### src/rtl/uart_brg_nco.sv
// Fractional-N baud rate generator: phase accumulator NCO producing oversample
// enables, bit-boundary and mid-bit ticks from a table or programmable increment.
module uart_brg_nco #(
  parameter  int unsigned CLKFRQ     = 50000000,
  parameter  int unsigned OVERSAMPLE = 16,
  parameter  int unsigned ACCW       = 32,
  localparam int unsigned PHW        = $clog2(OVERSAMPLE)
) (
  input  logic            clk,
  input  logic            rst,
  input  logic [4:0]      speed,
  input  logic            mode,
  input  logic            incr_wr,
  input  logic [ACCW-1:0] incr_in,
  input  logic            enable,
  input  logic            resync,
  output logic            clken,
  output logic            bitclk,
  output logic            midbit,
  output logic [PHW-1:0]  phase,
  output logic [ACCW-1:0] incr_out
);

  localparam int unsigned KEYW = 6;

  function automatic real rate_of(int code);
    case (code)
      0:       return 50.0;
      1:       return 75.0;
      2:       return 110.0;
      3:       return 134.5;
      4:       return 150.0;
      5:       return 300.0;
      6:       return 600.0;
      7:       return 1200.0;
      8:       return 1800.0;
      9:       return 2000.0;
      10:      return 2400.0;
      11:      return 3600.0;
      12:      return 4800.0;
      13:      return 7200.0;
      14:      return 9600.0;
      15:      return 19200.0;
      16:      return 38400.0;
      17:      return 57600.0;
      18:      return 115200.0;
      19:      return 230400.0;
      20:      return 460800.0;
      21:      return 921600.0;
      default: return 9600.0;
    endcase
  endfunction

  // Round to nearest, then wrap modulo 2^ACCW before narrowing.
  function automatic logic [ACCW-1:0] rate_incr(real baud);
    real full;
    real x;
    full = 2.0 ** ACCW;
    x    = $floor(full * real'(OVERSAMPLE) * baud / real'(CLKFRQ) + 0.5);
    x    = x - $floor(x / full) * full;
    return ACCW'(longint'(x));
  endfunction

  logic [ACCW-1:0] rate_tbl [32];

  for (genvar g = 0; g < 32; g++) begin : g_tbl
    localparam logic [ACCW-1:0] INC = rate_incr(rate_of(g));
    assign rate_tbl[g] = INC;
  end

  logic [ACCW-1:0] prog_incr_q;
  logic [ACCW-1:0] act_incr_q;
  logic [ACCW-1:0] accum_q, accum_d;
  logic            carry_q, carry_d;
  logic [PHW-1:0]  phase_q, phase_d;
  logic [KEYW-1:0] key_q;
  logic [KEYW-1:0] key_c;
  logic            restart_c;
  logic [ACCW:0]   sum_c;

  assign key_c     = {mode, speed};
  assign restart_c = resync | (key_c != key_q) | (incr_wr & mode);

  // Restart beats enable; the phase follows every emitted clken pulse.
  always_comb begin
    sum_c   = {1'b0, accum_q} + {1'b0, act_incr_q};
    accum_d = accum_q;
    carry_d = 1'b0;
    phase_d = phase_q;
    if (restart_c) begin
      accum_d = '0;
      phase_d = '0;
    end else begin
      if (enable) begin
        accum_d = sum_c[ACCW-1:0];
        carry_d = sum_c[ACCW];
      end
      if (carry_q) begin
        phase_d = phase_q + PHW'(1);
      end
    end
  end

  always_ff @(posedge clk or posedge rst) begin
    if (rst) begin
      prog_incr_q <= '0;
      act_incr_q  <= '0;
      accum_q     <= '0;
      carry_q     <= 1'b0;
      phase_q     <= '0;
      key_q       <= '0;
    end else begin
      if (incr_wr) begin
        prog_incr_q <= incr_in;
      end
      act_incr_q <= mode ? prog_incr_q : rate_tbl[speed];
      key_q      <= key_c;
      accum_q    <= accum_d;
      carry_q    <= carry_d;
      phase_q    <= phase_d;
    end
  end

  assign clken    = carry_q;
  assign bitclk   = carry_q & (phase_q == PHW'(OVERSAMPLE - 1));
  assign midbit   = carry_q & (phase_q == PHW'(OVERSAMPLE / 2 - 1));
  assign phase    = phase_q;
  assign incr_out = act_incr_q;

endmodule

### config.mk
export PLATFORM = asap7
export DESIGN_NAME = uart_brg_nco
export DESIGN_NICKNAME = d
export VERILOG_FILES = /design/src/rtl/uart_brg_nco.sv
export SDC_FILE = /design/constraint.sdc
export NUM_CORES = 1
export LEC_CHECK = 0
export BUFFER_PORTS_ARGS = -buffer_cell BUFx3_ASAP7_75t_R
export CORE_AREA = 2 2 17.9 18.1
export CORNER = WC
export CTS_CLUSTER_SIZE = 25
export DETAILED_ROUTE_END_ITERATION = 8
export DIE_AREA = 0 0 19.9 20.1
export PLACE_DENSITY = 0.66
export REMOVE_ABC_BUFFERS = 1
export SYNTH_ARGS = -nofsm -noshare
export SYNTH_HDL_FRONTEND = slang
export SYNTH_SLANG_ARGS = --single-unit
export TNS_END_PERCENT = 1
### constraint.sdc
# times in ps, capacitances in fF
create_clock -name clk -period 915 [get_ports clk]
set_input_delay 137.25 -clock clk [delete_from_list [all_inputs] [get_ports clk]]
set_output_delay 137.25 -clock clk [all_outputs]
set_load 1 [all_outputs]
==> results of run 1 <==
per-layer routing:
| metal | track usage, % | up-vias | routed length [µm] |
|---|---|---|---|
| M1 | - | 3090 | - |
| M2 | 17.3 | 4466 | 982 |
| M3 | 14.7 | 391 | 1190 |
| M4 | 1.34 | 65 | 177 |
| M5 | 2.15 | 0 | 83 |
| M6 | 0 | 0 | 0 |
| M7 | 0 | - | 0 |
power groups by stage:
stage          Combinational (µW)  Sequential, µW  Clock [µW]
2_1_floorplan                49.1            95.9           0
3_3_place_gp                 66.2            97.6           0
3_5_place_dp                 66.4            97.6           0
4_1_cts                      66.6            95.1        67.4
5_1_grt                      69.9            95.7        70.1
6_report                     66.4            95.0        65.9
cell families after synthesis:
| kind of cell | Yosys count | share of synthesized area, % |
|---|---|---|
| xor gates and xnor gates | 71 | 9.97 |
| adders and majority gates | 31 | 3.61 |
| and+or+nand+nor | 262 | 20.4 |
| buffers and inverters | 136 | 6.86 |
| other | 1 | 0.0382 |
| AOI/OAI and AO/OA | 245 | 23.7 |
| DFF | 107 | 35.4 |
sequential cells by signal, indices dropped and copies added (netlist names):
register     cells
prog_incr_q     32
key_q            6
accum_q         32
incr_out        32
phase            4
clken            1
final timing paths:
path | startpoint | endpoint | slack (ps) | depth (start not counted)
worst max-delay path | incr_out[0]$_DFF_PP0_ | accum_q[26]$_DFFE_PP0P_ | 249 | 11
worst min-delay path | rst | accum_q[2]$_DFFE_PP0P_ | 38 | 2
worst max register to register | incr_out[0]$_DFF_PP0_ | accum_q[26]$_DFFE_PP0P_ | 249 | 11
worst min register to register | prog_incr_q[31]$_DFFE_PP0P_ | incr_out[31]$_DFF_PP0_ | 81 | 1
max in group asynchronous | rst | prog_incr_q[31]$_DFFE_PP0P_ | 677 | 3
min in group clk | incr_in[9] | prog_incr_q[9]$_DFFE_PP0P_ | 51 | 2
layout make-up:
type	count	area [µm²]	area share [%]
Multi-Input combinational cell	609	66.2	51.5
Timing Repair Buffer	88	7.64	5.95
Clock buffer	9	0.919	0.715
Sequential cell	107	40.6	31.6
Clock inverter	7	1.40	1.09
Inverter	81	3.63	2.83
Tie cell	107	4.68	3.64
Tap cell	118	3.44	2.68
Yosys cell counts (all sizes together) (23+ instances only):
| library cell | number | area (µm²) |
|---|---|---|
| DFFASRHQN | 107 | 40.6 |
| NAND2 | 88 | 7.70 |
| INV | 81 | 3.56 |
| OA21 | 74 | 7.55 |
| AO21 | 58 | 5.09 |
| BUF | 55 | 4.30 |
| XOR2 | 42 | 6.75 |
| AND2 | 41 | 3.59 |
| AND3 | 41 | 3.59 |
| MAJ | 30 | 3.94 |
| XNOR2 | 29 | 4.68 |
| OR2 | 28 | 2.45 |
| OAI21 | 27 | 3.15 |
| NOR2 | 23 | 2.01 |
stage by stage:
| step | cells | hold slack, ps | util (%) |
|---|---|---|---|
| floorplan | 904 | 80.2 | - |
| finish | 1126 | 38.0 | 51.0 |
| global route | 1126 | 32.8 | 51.0 |
| global placement | 1110 | 84.5 | 50.0 |
| CTS | 1126 | 37.7 | 51.0 |
| detailed placement | 1110 | 84.4 | 50.0 |
worst reg2reg max path: stages (launching register included):
cell and delay [ps]:
DFFASRHQNx1 122, NOR2x1 40, FAx1 57, MAJx2 56, AOI21x1 15, AO32x1 65
AO221x1 66, AOI221x1 54, OA21x2 52, XNOR2x2 56, OAI21x1 19, AND3x1 40
==> results.ini, run 1 <==
[status]
status=completed

[timing]
maxSlewHeadroom_pct=24.8
finClkSkew_ps=10.9
fin_setup_tns_ps=0
finalHoldViolations=0
fin_crit_sh_pct=72.8
drv_slew=0
setup_slack_ps=249
fmax_ghz=1.50
setup_viol=0
rsz0062_at_grt=false
min_period_ps=666
worstMarginPinSlew_ps=241

[floorplan]
num_rows=59
die-area_um2=400
die_width_um=19.9
start_util_pct=45.5
dieHeight_um=20.1
core-area_um2=252
ios=82

[worst_setup_path]
cp.buffers_inverters=0
cp-end-kind=register
crit_family=compound AO/OA/AOI/OAI gates
crit_chain=NOR2x1, FAx1, MAJx2, AOI21x1, AO32x1, AO221x1, AOI221x1, OA21x2, XNOR2x2, OAI21x1, AND3x1
critical_path.slowest_cell=DFFASRHQNx1
crit_type=register to register
cp.required_ps=993
crit_fanout=5
critPathMaxStageDelay_ps=122
startpoint_type=register
cp.arrival_ps=744

[cells_and_area]
layout.nets=1047
finish.instance_area_um2=128
syn_to_final_growth_pct=12.0
insertedDiodeCount=0
mostFrequentLayoutCells=107 x DFFASRHQNx1, 107 x TIEHIx1, 88 x NAND2x1
nFillCells=1409
drive_gt1_share_pct=37.3

[power_and_ir_drop]
pwr-share-seq_pct=41.8
p_total_uw=227
p_per_area_nw_per_um2=1770
irDropWorstVdd_v=0.000674
p_sw_uw=86.9
p_leak_uw=1.32
combPwrFrac_pct=29.2
pwr-share-clk_pct=29.0
swShare_pct=38.2
intPower_uw=139

[synth]
avgSynthCellArea_um2=0.134
synthDistinctLibCells=39
ys_ff_latch=107
synthFlopType=DFFASRHQNx1
syn_area_um2=115
async_flop_share_pct=100
synthCells=853
yosys_warnings=1
synth_seq_area_share_pct=35.4

[clocking]
cts_resized=0
clock-sinks=107
clk_pin_slew_worst_paths_ps=59
insertion_delay_ps=105
clk_path_buf_depth=2
cts_max_level=3
cts_setup_buffers=0
cts_tree=built
root_buffer=BUFx4
cts_buffers=9
cts_hold_buf=0

[grt]
grt_pass1_vias=7256
grt_max_degree=78
grt_pass1_wl_mm=3.82
grt.total_usage_pct=7.29
gr-total-overflow=0

[flow_run]
drv_cap=0

[placement]
placed_area_um2=126
routabilityCongestion=0.578
dp_hpwl_mm=1.88
portBuffers=81
post-place-ws_ps=256

[detailed_routing]
firstDrtPassIters=4
drc=0
viasPerCell=7.12
wirelength_mm=2.43
first_iter_violations=170
vias=8012
drt-wirelength-per-cell_um=2.16
ant_nets=0

[worst_hold_path]
hold_class=primary input to async pin

Note: power is estimated with default switching activity, not from simulation.
==> run 2, diff against run 1 <==
ABC_AREA = 1   (was unset)
CORE_AREA = 2 2 18.1 18.3   (was 2 2 17.9 18.1)
DIE_AREA = 0 0 20.1 20.3   (was 0 0 19.9 20.1)
clock period = 650 ps   (was 915 ps; I/O delays follow)
==> run 2 against run 1 <==
Clock skew decreased by 2.4 ps; combinational power increased by 36%; non-clock buffer count increased by 7; routed wire length increased by 8.8%; sequential power increased by 38%; clock-buffer cell count increased by 1; critical endpoint is now accum_q[24]$_DFFE_PP0P_.
==> results.ini, run 2 <==
[power_and_ir_drop]
irDropWorstVdd_v=0.000959
p_leak_uw=1.30
p_total_uw=311
p_per_area_nw_per_um2=2350

[timing]
fmax_ghz=1.94
setup_slack_ps=135
finalHoldViolations=0
finClkSkew_ps=8.56
min_period_ps=515
fin_setup_tns_ps=0
maxSlewHeadroom_pct=34.0
setup_viol=0
fin_crit_sh_pct=79.2
worstMarginPinSlew_ps=211
drv_slew=0
rsz0062_at_grt=false

[grt]
grt_pass1_wl_mm=4.10
gr-total-overflow=0
grt_max_degree=65
grt_pass1_vias=7711
grt.total_usage_pct=7.78

[cells_and_area]
mostFrequentLayoutCells=129 x NOR2x1, 120 x OAI21x1, 107 x DFFASRHQNx1, 107 x TIEHIx1, 106 x NAND2x1
drive_gt1_share_pct=19.3
nFillCells=1458
layout.nets=1123
syn_to_final_growth_pct=12.8
final_util_pct=51.9
final_common_cell=NOR2x1
fin_cells=1202
insertedDiodeCount=0

[detailed_routing]
wirelength_mm=2.65
ant_nets=0
viasPerCell=7.00
wl_m2_um=972
drt-wirelength-per-cell_um=2.20
vias=8412
drc=0
wl_m3_mm=1.38
first_iter_violations=190
firstDrtPassIters=4
wl_m4_um=210
top_layer_used=M5

[synth]
synth-xor-area-share_pct=6.32
synth_common_cells=129 x NOR2x1, 120 x OAI21x1, 107 x DFFASRHQNx1
synth_area_leader_cell=DFFASRHQNx1
synth_comb_area_leader=compound AO/OA/AOI/OAI gates
synthFlopType=DFFASRHQNx1
yosysMostFrequentCell=NOR2x1
synthCells=908
synth_seq_area_share_pct=34.5
synth.area.top_cells=DFFASRHQNx1 35%, OAI21x1 12%, NOR2x1 9.6%, NAND2x1 7.9%, AO21x1 5.1%
synthDistinctLibCells=38
avgSynthCellArea_um2=0.129
yosys_warnings=1
synth_top_area_share_pct=34.5
async_flop_share_pct=100
ys_ff_latch=107
syn_area_um2=118
synth-compound-area-share_pct=26.3
synthAdderAreaFrac_pct=0.285
synthSimpleGateAreaFrac_pct=25.2

[floorplan]
die-area_um2=408
die_width_um=20.1
dieHeight_um=20.3
core-area_um2=255
num_rows=59
start_util_pct=46.0
ios=82

[clocking]
clk_pin_slew_worst_paths_ps=53
cts_buffers=9
clock-sinks=107
cts_max_level=3
clk_path_buf_depth=2
insertion_delay_ps=102
cts_setup_buffers=0
cts_tree=built
root_buffer=BUFx4

[placement]
dp_hpwl_mm=2.16
portBuffers=81
post-place-ws_ps=105
dp_cells=1183
routabilityCongestion=0.581

[worst_hold_path]
hold_depth=2
hp-start=incr_in[1]
holdPathEnd=prog_incr_q[1]$_DFFE_PP0P_
hold_class=primary input to register

[worst_setup_path]
startpoint_type=register
cp-end-kind=register
cp.required_ps=726
crit_type=register to register
rr_startpoint=incr_out[0]$_DFF_PP0_
cp.arrival_ps=591
r2r_end=accum_q[24]$_DFFE_PP0P_
crit_fanout=4
reg2regPathDepth=9
reg2reg_slack_ps=135

[status]
status=completed

[flow_run]
drv_cap=0

## run 2: changes by cell type in the layout (fill, tap and decap cells not counted), sizes merged, moves of 15 or more
cell	before	now
AND3	41	15
AND4	16	0
AOI21	22	42
INV	86	109
MAJ	30	1
NAND2	88	106
NOR2	23	131
OA21	74	12
OA211	19	1
OAI21	27	120
OR2	28	1
OR4	8	29
XNOR2	29	14
## run 2: stage by stage
| step | area (µm²) | hold WS [ps] |
|---|---|---|
| floorplan | 118 | 78.6 |
| global placement | 130 | 82.8 |
| detailed placement | 130 | 84.2 |
| CTS | 132 | 1.09 |
| global route | 133 | 0.882 |
| finish | 133 | 11.7 |
## run 2: worst max-delay path, cell delays in order, from the launching register on
cell         delay [ps]
DFFASRHQNx1         130
NOR2x1               43
FAx1                 57
OAI21x1              44
NAND2x1              55
AOI21x1              34
OAI21x1              39
INVx1                29
AND2x2               37
OAI21x1              18
## run 2: kinds of logic after synthesis
family / count (synthesis)
xor gates and xnor gates: 46
adders and majority gates: 2
and+or+nand+nor: 328
DFF: 107
AOI/OAI and AO/OA: 277
other: 1
buffers and inverters: 147
## run 2: final cells by class
type                            instances  area, µm²  share of cell area [%]
Inverter                              106       4.75                    3.59
Timing Repair Buffer                   95       8.34                    6.29
Sequential cell                       107       40.6                    30.6
Clock inverter                          6       1.34                    1.01
Clock buffer                           10       1.09                   0.825
Tie cell                              107       4.68                    3.53
Multi-Input combinational cell        653       68.3                    51.5
Tap cell                              118       3.44                    2.60
## run 2: worst max-delay path by stage
| stage | startpoint | end | slack [ps] | depth (start not counted) |
|---|---|---|---|---|
| finish | incr_out[0]$_DFF_PP0_ | accum_q[24]$_DFFE_PP0P_ | 135 | 9 |
| global route | incr_out[0]$_DFF_PP0_ | accum_q[24]$_DFFE_PP0P_ | 113 | 9 |
| CTS | incr_out[0]$_DFF_PP0_ | accum_q[24]$_DFFE_PP0P_ | 136 | 9 |
| detailed placement | speed[3] | accum_q[2]$_DFFE_PP0P_ | 105 | 7 |
| global placement | speed[3] | accum_q[1]$_DFFE_PP0P_ | 111 | 7 |
| floorplan | rst | accum_q[0]$_DFFE_PP0P_ | 49 | 1 |
## run 2: timing repair
item	CTS	global route
endpoints found under the hold margin	0	3
resized for setup	0	0
hold buffers	0	3
## run 2: power breakdown
group	switching [µW]	internal [µW]	total [µW]
combinational	50.4	39.1	90.5
clock	59.7	30.4	90.2
sequential	13.2	117	131
total	123	187	311
## run 2: per-layer routing
metal	global-route usage [%]	vias up
M5	1.81	0
M6	0	0
M1	-	3221
M7	0	-
M2	17.0	4687
M4	2.00	72
M3	16.8	432
==> run 3, diff against run 2 <==
PLACE_DENSITY = 0.68   (was 0.66)
clock period = 420 ps   (was 650 ps; I/O delays follow)
==> run 3 against run 2 <==
The flow now finishes with violations (setup timing); cell count is 18% higher; first-iteration DRC count shrank 7.9%; total power increased by 66%; setup slack worse by 160 ps; global-route usage rose by 0.82 points; clock skew up 1.9 ps; sequential cell count unchanged; utilization up 7.0 points; critical path depth unchanged.
==> results.ini, run 3 (synthesis gave the netlist of run 2 again) <==
[status]
violations=setup timing
status=finished with violations

[worst_setup_path]
crit_fanout=4
cp-end-kind=register
crit_type=register to register
critical_path.slowest_cell=DFFASRHQNx1
reg2reg_slack_ps=-23
critPathMaxStageDelay_ps=121
cp.arrival_ps=519
crit_chain=BUFx3, NOR2x1, AOI21x1, INVx1, AOI21x1, OAI21x1, AOI21x1, AND2x2, OAI21x1
crit_top_cell=AOI21x1
cp.buffers_inverters=2
startpoint_type=register
crit_family=compound AO/OA/AOI/OAI gates
cp.required_ps=496

[floorplan]
num_rows=59
die-area_um2=408
ios=82
die_width_um=20.1
core-area_um2=255
start_util_pct=46.0
dieHeight_um=20.3

[clocking]
clk_path_buf_depth=2
clk_pin_slew_worst_paths_ps=57
clock-sinks=107
cts_tree=built
cts_max_level=3
root_buffer=BUFx4
insertion_delay_ps=105
cts_buffers=9

[power_and_ir_drop]
p_leak_uw=1.61
irDropWorstVdd_v=0.00221
p_per_area_nw_per_um2=3430
p_total_uw=516

[grt]
grt.total_usage_pct=8.60
gr-total-overflow=0
grt_pass1_wl_mm=4.58
grt_max_degree=65
grt_pass1_vias=8718

[detailed_routing]
firstDrtPassIters=4
wirelength_mm=2.96
vias=9486
first_iter_violations=175
drt-wirelength-per-cell_um=2.09
drc=0
viasPerCell=6.70
ant_nets=0

[cells_and_area]
syn_to_final_growth_pct=28.0
insertedDiodeCount=0
final_util_pct=58.9
layout.nets=1336
final_common_cell=BUFx2
finish.instance_area_um2=150
mostFrequentLayoutCells=185 x BUFx2, 126 x NOR2x1, 120 x OAI21x1
drive_gt1_share_pct=33.6

[timing]
setup_viol=26
fmax_ghz=2.26
worstMarginPinSlew_ps=190
setup_slack_ps=-23.1
min_period_ps=443
fin_crit_sh_pct=106
rsz0062_at_grt=true
maxSlewHeadroom_pct=40.5
finClkSkew_ps=10.4
drv_slew=0
finalHoldViolations=0

[placement]
portBuffers=81
post-place-ws_ps=-26.8
placed_area_um2=141
routabilityCongestion=0.577
dp_hpwl_mm=2.39

[worst_hold_path]
hold_class=primary input to register

[flow_run]
drv_cap=0

run 3: per-stage QoR:
stage	std cells	TNS, ps	hold slack [ps]
floorplan	973	-19566	44.1
global placement	1318	-167	73.1
detailed placement	1318	-304	73.5
CTS	1386	-353	0.207
global route	1415	-727	0.619
finish	1415	-302	6.32
run 3: worst paths after layout:
kind / from / to / cells past startpoint
max: accum_q[2]$_DFFE_PP0P_ / accum_q[19]$_DFFE_PP0P_ / 9
max in group asynchronous: rst / accum_q[17]$_DFFE_PP0P_ / 6
min: incr_in[13] / prog_incr_q[13]$_DFFE_PP0P_ / 3
max reg2reg: accum_q[2]$_DFFE_PP0P_ / accum_q[19]$_DFFE_PP0P_ / 9
min reg2reg: prog_incr_q[20]$_DFFE_PP0P_ / incr_out[20]$_DFF_PP0_ / 1
min in group asynchronous: rst / accum_q[25]$_DFFE_PP0P_ / 5
run 3: metal layers:
metal,global-route usage [%],wire (µm),vias to the layer above
M4,2.19,262,80
M3,19.1,1560,532
M6,0,0,0
M1,-,-,3646
M2,18.5,1060,5228
M7,0,0,-
M5,1.61,87,0
run 3: area by class of cell:
| class | count | area, µm² |
|---|---|---|
| well taps | 118 | 3.44 |
| inverters | 106 | 4.78 |
| tie cells | 107 | 4.68 |
| clock inverters | 7 | 1.88 |
| clock buffers | 9 | 0.919 |
| repair buffers | 308 | 25.1 |
| fillers | 1391 | 105 |
| flip-flops and latches | 107 | 40.6 |
| multi-input cells | 653 | 69.1 |
run 3: where the power goes:
| part | switching [µW] | internal, µW |
|---|---|---|
| clock | 97.4 | 43.1 |
| combinational | 96.4 | 82.9 |
| sequential | 12.7 | 181 |
| total | 207 | 307 |
run 3: repair_timing:
item                       4_1_cts  5_1_grt
gates resized for setup         13       11
hold endpoints to repair        41       23
hold buffers                    46       23
setup buffers                    6        6
gates cloned                     0        0
setup endpoints to repair       28       37
pin swaps                       12       10
run 3: tightest hold or removal path: cells and delay by family:
family,cells,cell delay (ps)
AO/OA/AOI/OAI,1,30
buffers and inverters,2,48
